### src/rtl/nvram_ioctl_server.sv
// nvram_ioctl_server
//
// Host-side responder for the ioctl side channel on a single ioctl index.
// Upload transfers read bytes out of a fixed-latency byte RAM. Download
// transfers write bytes into it. While a transfer is active the game core
// is asked to release the RAM through core_hold/hold_ack.
//
// Ports:
//   sys_clk, reset       clock, asynchronous active-high reset
//   ioctl_upload         host read transfer active
//   ioctl_download       host write transfer active
//   ioctl_index          transfer index; only INDEX is served
//   ioctl_rd, ioctl_wr   one-cycle host strobes
//   ioctl_addr           25-bit byte address from the host
//   ioctl_dout           host write data
//   ioctl_din            read data returned to the host
//   ioctl_wait           host stalls while high
//   core_hold            request to the core to release the RAM
//   hold_ack             core has released the RAM
//   ram_addr/rd/wr/wdata RAM command port (registered)
//   ram_rdata            RAM read data, valid RAM_LAT cycles after ram_rd
//   fsm_state            debug view of the state register
//
// Host handshake: a strobe is accepted only in the cycle it is sampled.
// The host must not issue another strobe while ioctl_wait is high. The one
// exception is the first strobe seen while the core is still being held
// off: it is latched and serviced once the RAM is granted.
module nvram_ioctl_server #(
    parameter logic [7:0] INDEX   = 8'd4,
    parameter int         AW      = 11,
    parameter int         RAM_LAT = 2
) (
    input  logic          sys_clk,
    input  logic          reset,
    input  logic          ioctl_upload,
    input  logic          ioctl_download,
    input  logic [7:0]    ioctl_index,
    input  logic          ioctl_rd,
    input  logic          ioctl_wr,
    input  logic [24:0]   ioctl_addr,
    input  logic [7:0]    ioctl_dout,
    output logic [7:0]    ioctl_din,
    output logic          ioctl_wait,
    output logic          core_hold,
    input  logic          hold_ack,
    output logic [AW-1:0] ram_addr,
    output logic          ram_rd,
    output logic          ram_wr,
    output logic [7:0]    ram_wdata,
    input  logic [7:0]    ram_rdata,
    output logic [2:0]    fsm_state
);

    localparam logic [2:0] S_IDLE    = 3'd0;
    localparam logic [2:0] S_HOLD    = 3'd1;
    localparam logic [2:0] S_READY   = 3'd2;
    localparam logic [2:0] S_READ    = 3'd3;
    localparam logic [2:0] S_WRITE   = 3'd4;
    localparam logic [2:0] S_RELEASE = 3'd5;

    logic [2:0]  state;
    logic [2:0]  cnt;
    logic        oor_q;
    logic        pend_valid;
    logic        pend_wr;
    logic [24:0] pend_addr;
    logic [7:0]  pend_data;

    logic        xfer;
    logic        strobe;
    logic        strobe_wr;
    logic        go;
    logic        acc_wr;
    logic        acc_oor;
    logic [24:0] acc_addr;
    logic [7:0]  acc_data;

    // Both direction flags high at once is treated as no transfer at all.
    assign xfer      = (ioctl_upload ^ ioctl_download) && (ioctl_index == INDEX);
    assign strobe_wr = ioctl_download && ioctl_wr;
    // Strobes of the wrong type for the current direction are not strobes.
    assign strobe    = (ioctl_upload && ioctl_rd) || strobe_wr;

    // Launch an access either from READY, or straight out of HOLD when the
    // grant arrives and a strobe is pending (latched or arriving right now).
    assign go = xfer && (((state == S_HOLD) && hold_ack && (pend_valid || strobe)) ||
                         ((state == S_READY) && strobe));

    assign acc_wr   = pend_valid ? pend_wr   : strobe_wr;
    assign acc_addr = pend_valid ? pend_addr : ioctl_addr;
    assign acc_data = pend_valid ? pend_data : ioctl_dout;
    assign acc_oor  = |acc_addr[24:AW];

    assign fsm_state = state;

    always_ff @(posedge sys_clk or posedge reset) begin
        if (reset) begin
            state      <= S_IDLE;
            cnt        <= 3'd0;
            oor_q      <= 1'b0;
            pend_valid <= 1'b0;
            pend_wr    <= 1'b0;
            pend_addr  <= 25'd0;
            pend_data  <= 8'd0;
            ioctl_din  <= 8'd0;
            ioctl_wait <= 1'b0;
            core_hold  <= 1'b0;
            ram_addr   <= '0;
            ram_rd     <= 1'b0;
            ram_wr     <= 1'b0;
            ram_wdata  <= 8'd0;
        end else begin
            ram_rd <= 1'b0;
            ram_wr <= 1'b0;

            case (state)
                S_IDLE: begin
                    pend_valid <= 1'b0;
                    if (xfer) begin
                        state      <= S_HOLD;
                        core_hold  <= 1'b1;
                        ioctl_wait <= 1'b1;
                    end
                end
                S_HOLD: begin
                    if (!xfer) begin
                        state      <= S_RELEASE;
                        ioctl_wait <= 1'b0;
                    end else if (hold_ack) begin
                        state      <= S_READY;
                        ioctl_wait <= 1'b0;
                    end else if (strobe && !pend_valid) begin
                        pend_valid <= 1'b1;
                        pend_wr    <= strobe_wr;
                        pend_addr  <= ioctl_addr;
                        pend_data  <= ioctl_dout;
                    end
                end
                S_READY: begin
                    if (!xfer) begin
                        state <= S_RELEASE;
                    end
                end
                S_READ: begin
                    // Data is on ram_rdata RAM_LAT cycles after the ram_rd
                    // cycle; capture it on the edge that ends that cycle.
                    if (cnt == 3'(RAM_LAT)) begin
                        ioctl_din  <= oor_q ? 8'hFF : ram_rdata;
                        ioctl_wait <= 1'b0;
                        state      <= S_READY;
                    end else begin
                        cnt <= cnt + 3'd1;
                    end
                end
                S_WRITE: begin
                    ioctl_wait <= 1'b0;
                    state      <= S_READY;
                end
                S_RELEASE: begin
                    core_hold <= 1'b0;
                    state     <= S_IDLE;
                end
                default: begin
                    state      <= S_IDLE;
                    core_hold  <= 1'b0;
                    ioctl_wait <= 1'b0;
                end
            endcase

            // Access launch overrides the per-state defaults above.
            if (go) begin
                pend_valid <= 1'b0;
                ioctl_wait <= 1'b1;
                oor_q      <= acc_oor;
                ram_addr   <= acc_addr[AW-1:0];
                cnt        <= 3'd0;
                if (acc_wr) begin
                    ram_wdata <= acc_data;
                    ram_wr    <= !acc_oor;
                    state     <= S_WRITE;
                end else begin
                    ram_rd <= !acc_oor;
                    state  <= S_READ;
                end
            end
        end
    end

endmodule

### config.mk
export PLATFORM = ihp-sg13g2
export DESIGN_NAME = nvram_ioctl_server
export DESIGN_NICKNAME = d
export VERILOG_FILES = /design/src/rtl/nvram_ioctl_server.sv
export SDC_FILE = /design/constraint.sdc
export NUM_CORES = 1
export LEC_CHECK = 0
export BUFFER_PORTS_ARGS = -buffer_cell sg13g2_buf_2
export CAP_MARGIN = 40
export CORE_MARGIN = 22
export CORE_UTILIZATION = 25
export CTS_CLUSTER_DIAMETER = 50
export CTS_CLUSTER_SIZE = 8
export DETAILED_ROUTE_END_ITERATION = 10
export PLACE_DENSITY_LB_ADDON = 0.3
export SYNTH_ARGS = -nofsm -noshare
export SYNTH_HDL_FRONTEND = slang
export SYNTH_SLANG_ARGS = --single-unit
### constraint.sdc
create_clock -name sys_clk -period 1.65 [get_ports sys_clk]
set_clock_uncertainty 0.05 [all_clocks]
set_input_delay 0.0825 -clock sys_clk [delete_from_list [all_inputs] [get_ports sys_clk]]
set_output_delay 0.0825 -clock sys_clk [all_outputs]
set_load 0.005 [all_outputs]
### Word level (Yosys, flattened, before mapping)

Cells that the tools add are included.

| cells by class | value |
|---|---|
| add/sub/neg operators | 1 |
| equality and inequality tests | 17 |
| bitwise operators | 3 |
| mux-type cells | 31 |
| reduce and logical (&&, ||, !) cells | 27 |

Operators by type and width:

| operator | count |
|---|---|
| 3-bit 2-to-1 mux | 10 |
| 25-bit 2-to-1 mux | 1 |
| 8-bit 2-to-1 mux | 2 |
| 4-bit AND reduction | 4 |
| 3-bit != test, second input constant | 5 |
| 3-bit one-hot mux with 5 select lines | 1 |
| 1-bit 2-to-1 mux | 14 |
| 14-bit OR reduction | 1 |
| 3-bit by 2-bit == test with 1-bit output, second input constant | 3 |
| 8-bit by 3-bit == test with 1-bit output, second input constant | 1 |
| 1-bit logical AND | 8 |
| 2-bit AND reduction | 4 |
| 3-bit == test, second input constant | 2 |
| 2-bit != test, second input constant | 2 |
| 4-bit != test, second input constant | 1 |
| 1-bit one-hot mux with 2 select lines | 2 |
| 1-bit one-hot mux with 4 select lines | 1 |
| 4-bit OR reduction | 1 |
| 3-bit by 1-bit adder with 3-bit output, second input constant | 1 |
| 3-bit by 1-bit == test with 1-bit output, second input constant | 1 |
| 3-bit logical NOT | 1 |
| 1-bit logical OR | 3 |
| 3-bit by 2-bit != test with 1-bit output, second input constant | 1 |
| 3-bit nonzero test | 1 |
| other kinds (6) | 8 |

| storage, ports and cells | value |
|---|---|
| register bits after elaboration | 73 |
| output and inout port bits | 34 |

### Longest topological paths before layout

| depth | value |
|---|---|
| depth after elaboration | 8 |
| depth in mapped cells | 9 |
| gate-level depth less buffers | 6 |

### Worst setup path before layout

Ideal clock, no wire load.

| timing | value |
|---|---|
| path type | register to register |
| from | register state[0], in the netlist fsm_state[0] |
| to | register pend_wr |
| arrival | 1079 ps |
| path buffers | 2 |
| data required time | 1478 ps |
| cell stages (with the launch flop) | 8 |
| path slack | 400 ps |
| cells stage by stage | dfrbpq_1 -> inv_1 -> nor4_1 -> and2_1 -> and2_2 -> buf_16 -> buf_16 -> mux2_1 |

| between the ends | value |
|---|---|
| longest elaborated chain between the ends | 2 |

Ends and longest elaborated chain:

| what | line | source |
|---|---|---|
| from (decl) | 61 | `logic [2:0] state;` |
| from (signal assigned) | 98 | `state <= S_IDLE;` |
| from (signal assigned) | 120 | `state <= S_HOLD;` |
| from (signal assigned) | 127 | `state <= S_RELEASE;` |
| 3-bit by 1-bit == test with 1-bit output | 116 | `case (state)` |
| 4-bit AND reduction (no source line) | -- |  |
| to (signal assigned) | 134 | `pend_wr <= strobe_wr;` |
| to (decl) | 65 | `logic pend_wr;` |

Every way passes these cells.
A chain may end at the register's enable or synchronous reset.

### Final worst setup path

| timing | value |
|---|---|
| from | register state[1], in the netlist fsm_state[1] |
| to | register pend_addr[13] |

| between the ends | value |
|---|---|
| longest elaborated chain between the ends | 2 |

Ends and longest elaborated chain:

| what | line | source |
|---|---|---|
| 3-bit by 1-bit == test with 1-bit output | 116 |  |
| 4-bit AND reduction (no source line) | -- |  |
| to (signal assigned) | 135 | `pend_addr <= ioctl_addr;` |
| to (decl) | 66 | `logic [24:0] pend_addr;` |

Every way passes these cells.

==> results.yml <==
status:
  status: "complete, but fails checks"
  violations: "max-fanout violations"
floorplan:
  start_util_pct: 25.49
  ios: 90
  coreArea_um2: 24330
  die_y_um: 201.5
  fp-row-count: 41
  die-area_um2: 40590
  die_w_um: 201.5
  num_tap_cells: 0
pwr:
  powerDensity_nw_per_um2: 642.5
  p_leak_nw: 1052
  ir_drop_v: 0.005019
sta:
  finalCritPeriodShare_pct: 84.50
  holdWs_ns: 0.05110
  final_hold_viol_count: 0
  finalSetupViolations: 0
  fmax_mhz: 717.3
  rsz0062_at_grt: "false"
  tns_ns: 0
  min_period_ns: 1.394
  relSlewSlack_pct: 89.59
  drv_fanout: 1
  tightest_slew_ns: 0.2611
  slew_viol_final: 0
global_routing:
  use_metal4_pct: 0
  grt_pass1_vias: 3035
  gr-usage-metal3_pct: 7.551
  grt_use_metal2_pct: 11.28
  grt_max_degree: 17
  grt-busiest-layer: "Metal2"
  antenna_found_initial: 0
  globalRoute.totalOverflow: 0
  grt_pass1_wl_um: 20480
  grt_usage_pct: 4.607
critical_path:
  timing.rr.end: "pend_addr[13]$_DFFE_PP0P_"
  cp.required_ns: 1.77
  timing.rr.start: "fsm_state[1]$_DFFE_PP0P_"
  crit_arrival_ns: 1.52
  critical_path_class: "reg -> reg"
  worst-r2r-cell-count: 5
  endpoint_kind: "flop"
  cp_max_fo: 8
  start_kind: "flop"
  r2r_setup_slack_ns: 0.26
cts:
  cts_tree: "done"
  htree_levels: 4
  clock_sinks: 73
  clk_latency_ns: 0.29
  clockBufferDepth: 2
  root_buffer: "buf_8"
  clk_pin_slew_ns: 0.03
  cts.repair.resized: 0
  numCtsBuffers: 17
synthesis:
  netlist_area_um2: 6200
  synth_cell_types: 30
  yosys-top-cells-count: "dfrbpq_1, o21ai_1, mux2_1"
  synth-main-ff-cell: "dfrbpq_1"
  ys_ff_latch: 73
  seq_area_frac_synth_pct: 57.68
  syn_nets: 368
  synth_most_common_cell: "dfrbpq_1"
  netlist.area_leader.share_pct: 57.68
  synth_area_leaders: "dfrbpq_1, mux2_1, o21ai_1, a21oi_1, and2_1"
  avgSynthCellArea_um2: 19.87
  ys_warn_count: 1
  yosys.area.top_type: "dfrbpq_1"
  netlist_instances: 312
placement:
  portBuffers: 89
  hpwl_um: 10270
  routabilityCongestion: 0.5004
routing:
  dr_total_vias: 2707
  viasPerCell: 5.559
  drc: 0
  drt-initial-drc-count: 107
  detail_route.first_pass.iterations: 5
  wl_per_cell_um: 27.33
  detail-route-antenna-nets: 0
  finalWirelength_um: 13310
job:
  maxCapViolCount: 0
layout:
  layout.nets: 538
  drive_gt1_share_pct: 23.41
  syn_to_final_growth_pct: 36.58
  antenna_cells: 0
worst_hold_path:
  hold_path_class: "in -> reg"
  min_from: "ioctl_wr"
  hold_path_depth: 3
  min_to: "pend_wr$_DFFE_PP0P_"
timing repair:
action                                 CTS  global route
setup buffers                            0             0
hold buffers                            41             0
endpoints found under the hold margin   60             0
layer usage:
layer / vias to the layer above / wire length, um / share of wire [%]
Metal4: 0 / 70 / 0.53
Metal2: 1201 / 7083 / 53
Metal5: - / 0 / 0
Metal3: 24 / 6158 / 46
Metal1: 1482 / - / -
cell families (layout without fill, tap and decap cells):
family                 after synthesis  after routing  share of synthesized area [%]
AO/OA/AOI/OAI                       70             70                          10.51
buffers and inverters               33            208                          6.321
multiplexers                        37             37                          10.83
AND/OR/NAND/NOR                     95             95                          13.73
XOR/XNOR                             4              4                         0.9365
flip-flops                          73             73                          57.68
cell type report:
cell class | instances | area, um^2
Sequential cell | 73 | 3576
Timing Repair Buffer | 170 | 1794
Fill cell | 1545 | 15860
Inverter | 14 | 78.02
Clock inverter | 7 | 38.10
Multi-Input combinational cell | 206 | 2232
Clock buffer | 17 | 749.3
critical path, cell delays in order (launching register included):
cell and delay (ns):
dfrbpq_1 0.23, nor4_1 0.22, and2_1 0.15, and2_2 0.18
buf_1 0.23, mux2_1 0.21
sequential cells by signal, summed over array words and instances, names as in the netlist:
name	cells
pend_addr	25
ram_addr	11
ioctl_din	8
pend_data	8
ram_wdata	8
cnt	3
fsm_state	3
core_hold	1
ioctl_wait	1
oor_q	1
pend_valid	1
pend_wr	1
ram_rd	1
ram_wr	1
power by group:
group          switching [mW]  total (mW)  internal, mW
logic                   0.306       0.647         0.341
registers              0.0800        2.73          2.65
clock network           0.601        2.06          1.46
total                   0.987        5.44          4.45
cells in the final DEF (no fill, tap or decap):
cell type and count:
nor2b_1 6, o21ai_1 41, and2_1 23, nor4_1 8
nand3b_1 2, buf_1 36, buf_8 2, nand2_1 23
a221oi_1 1, mux2_1 37, nor2_1 11, buf_2 91
a22oi_1 2, inv_1 20, buf_4 1, a21o_1 2
nor3_1 6, and3_1 1, nor2_2 1, nand3_1 2
xnor2_1 2, dfrbpq_1 73, dlygate4sd3_1 41, nor4_2 1
xor2_1 2, inv_2 1, a21oi_1 24, nand2b_1 4
buf_16 16, nand4_1 5, and2_2 1, or2_1 1
worst max-delay path by stage:
stage                                         from                        end  depth (start not counted)
after floorplan                              reset         cnt[0]$_DFFE_PP0P_                          1
after global placement              ioctl_index[0]   pend_data[0]$_DFFE_PP0P_                          8
after detailed placement            ioctl_index[0]   pend_data[2]$_DFFE_PP0P_                          8
after CTS                 fsm_state[1]$_DFFE_PP0P_   pend_data[2]$_DFFE_PP0P_                          5
after global routing      fsm_state[1]$_DFFE_PP0P_   ram_wdata[0]$_DFFE_PP0P_                          6
final                     fsm_state[1]$_DFFE_PP0P_  pend_addr[13]$_DFFE_PP0P_                          5
stage by stage:
step	instances	utilization, %	instance area (um^2)	setup slack [ns]	power [mW]
detailed placement	422	28.82	7011	0.1254	3.339
global route	487	34.81	8468	0.1245	5.660
CTS	487	34.81	8468	0.2159	5.497
global placement	422	28.82	7011	0.1707	3.333
finish	487	34.81	8468	0.2558	5.440
floorplan	312	-	6200	0.03853	3.069
Note: power is estimated with default switching activity, not from simulation.
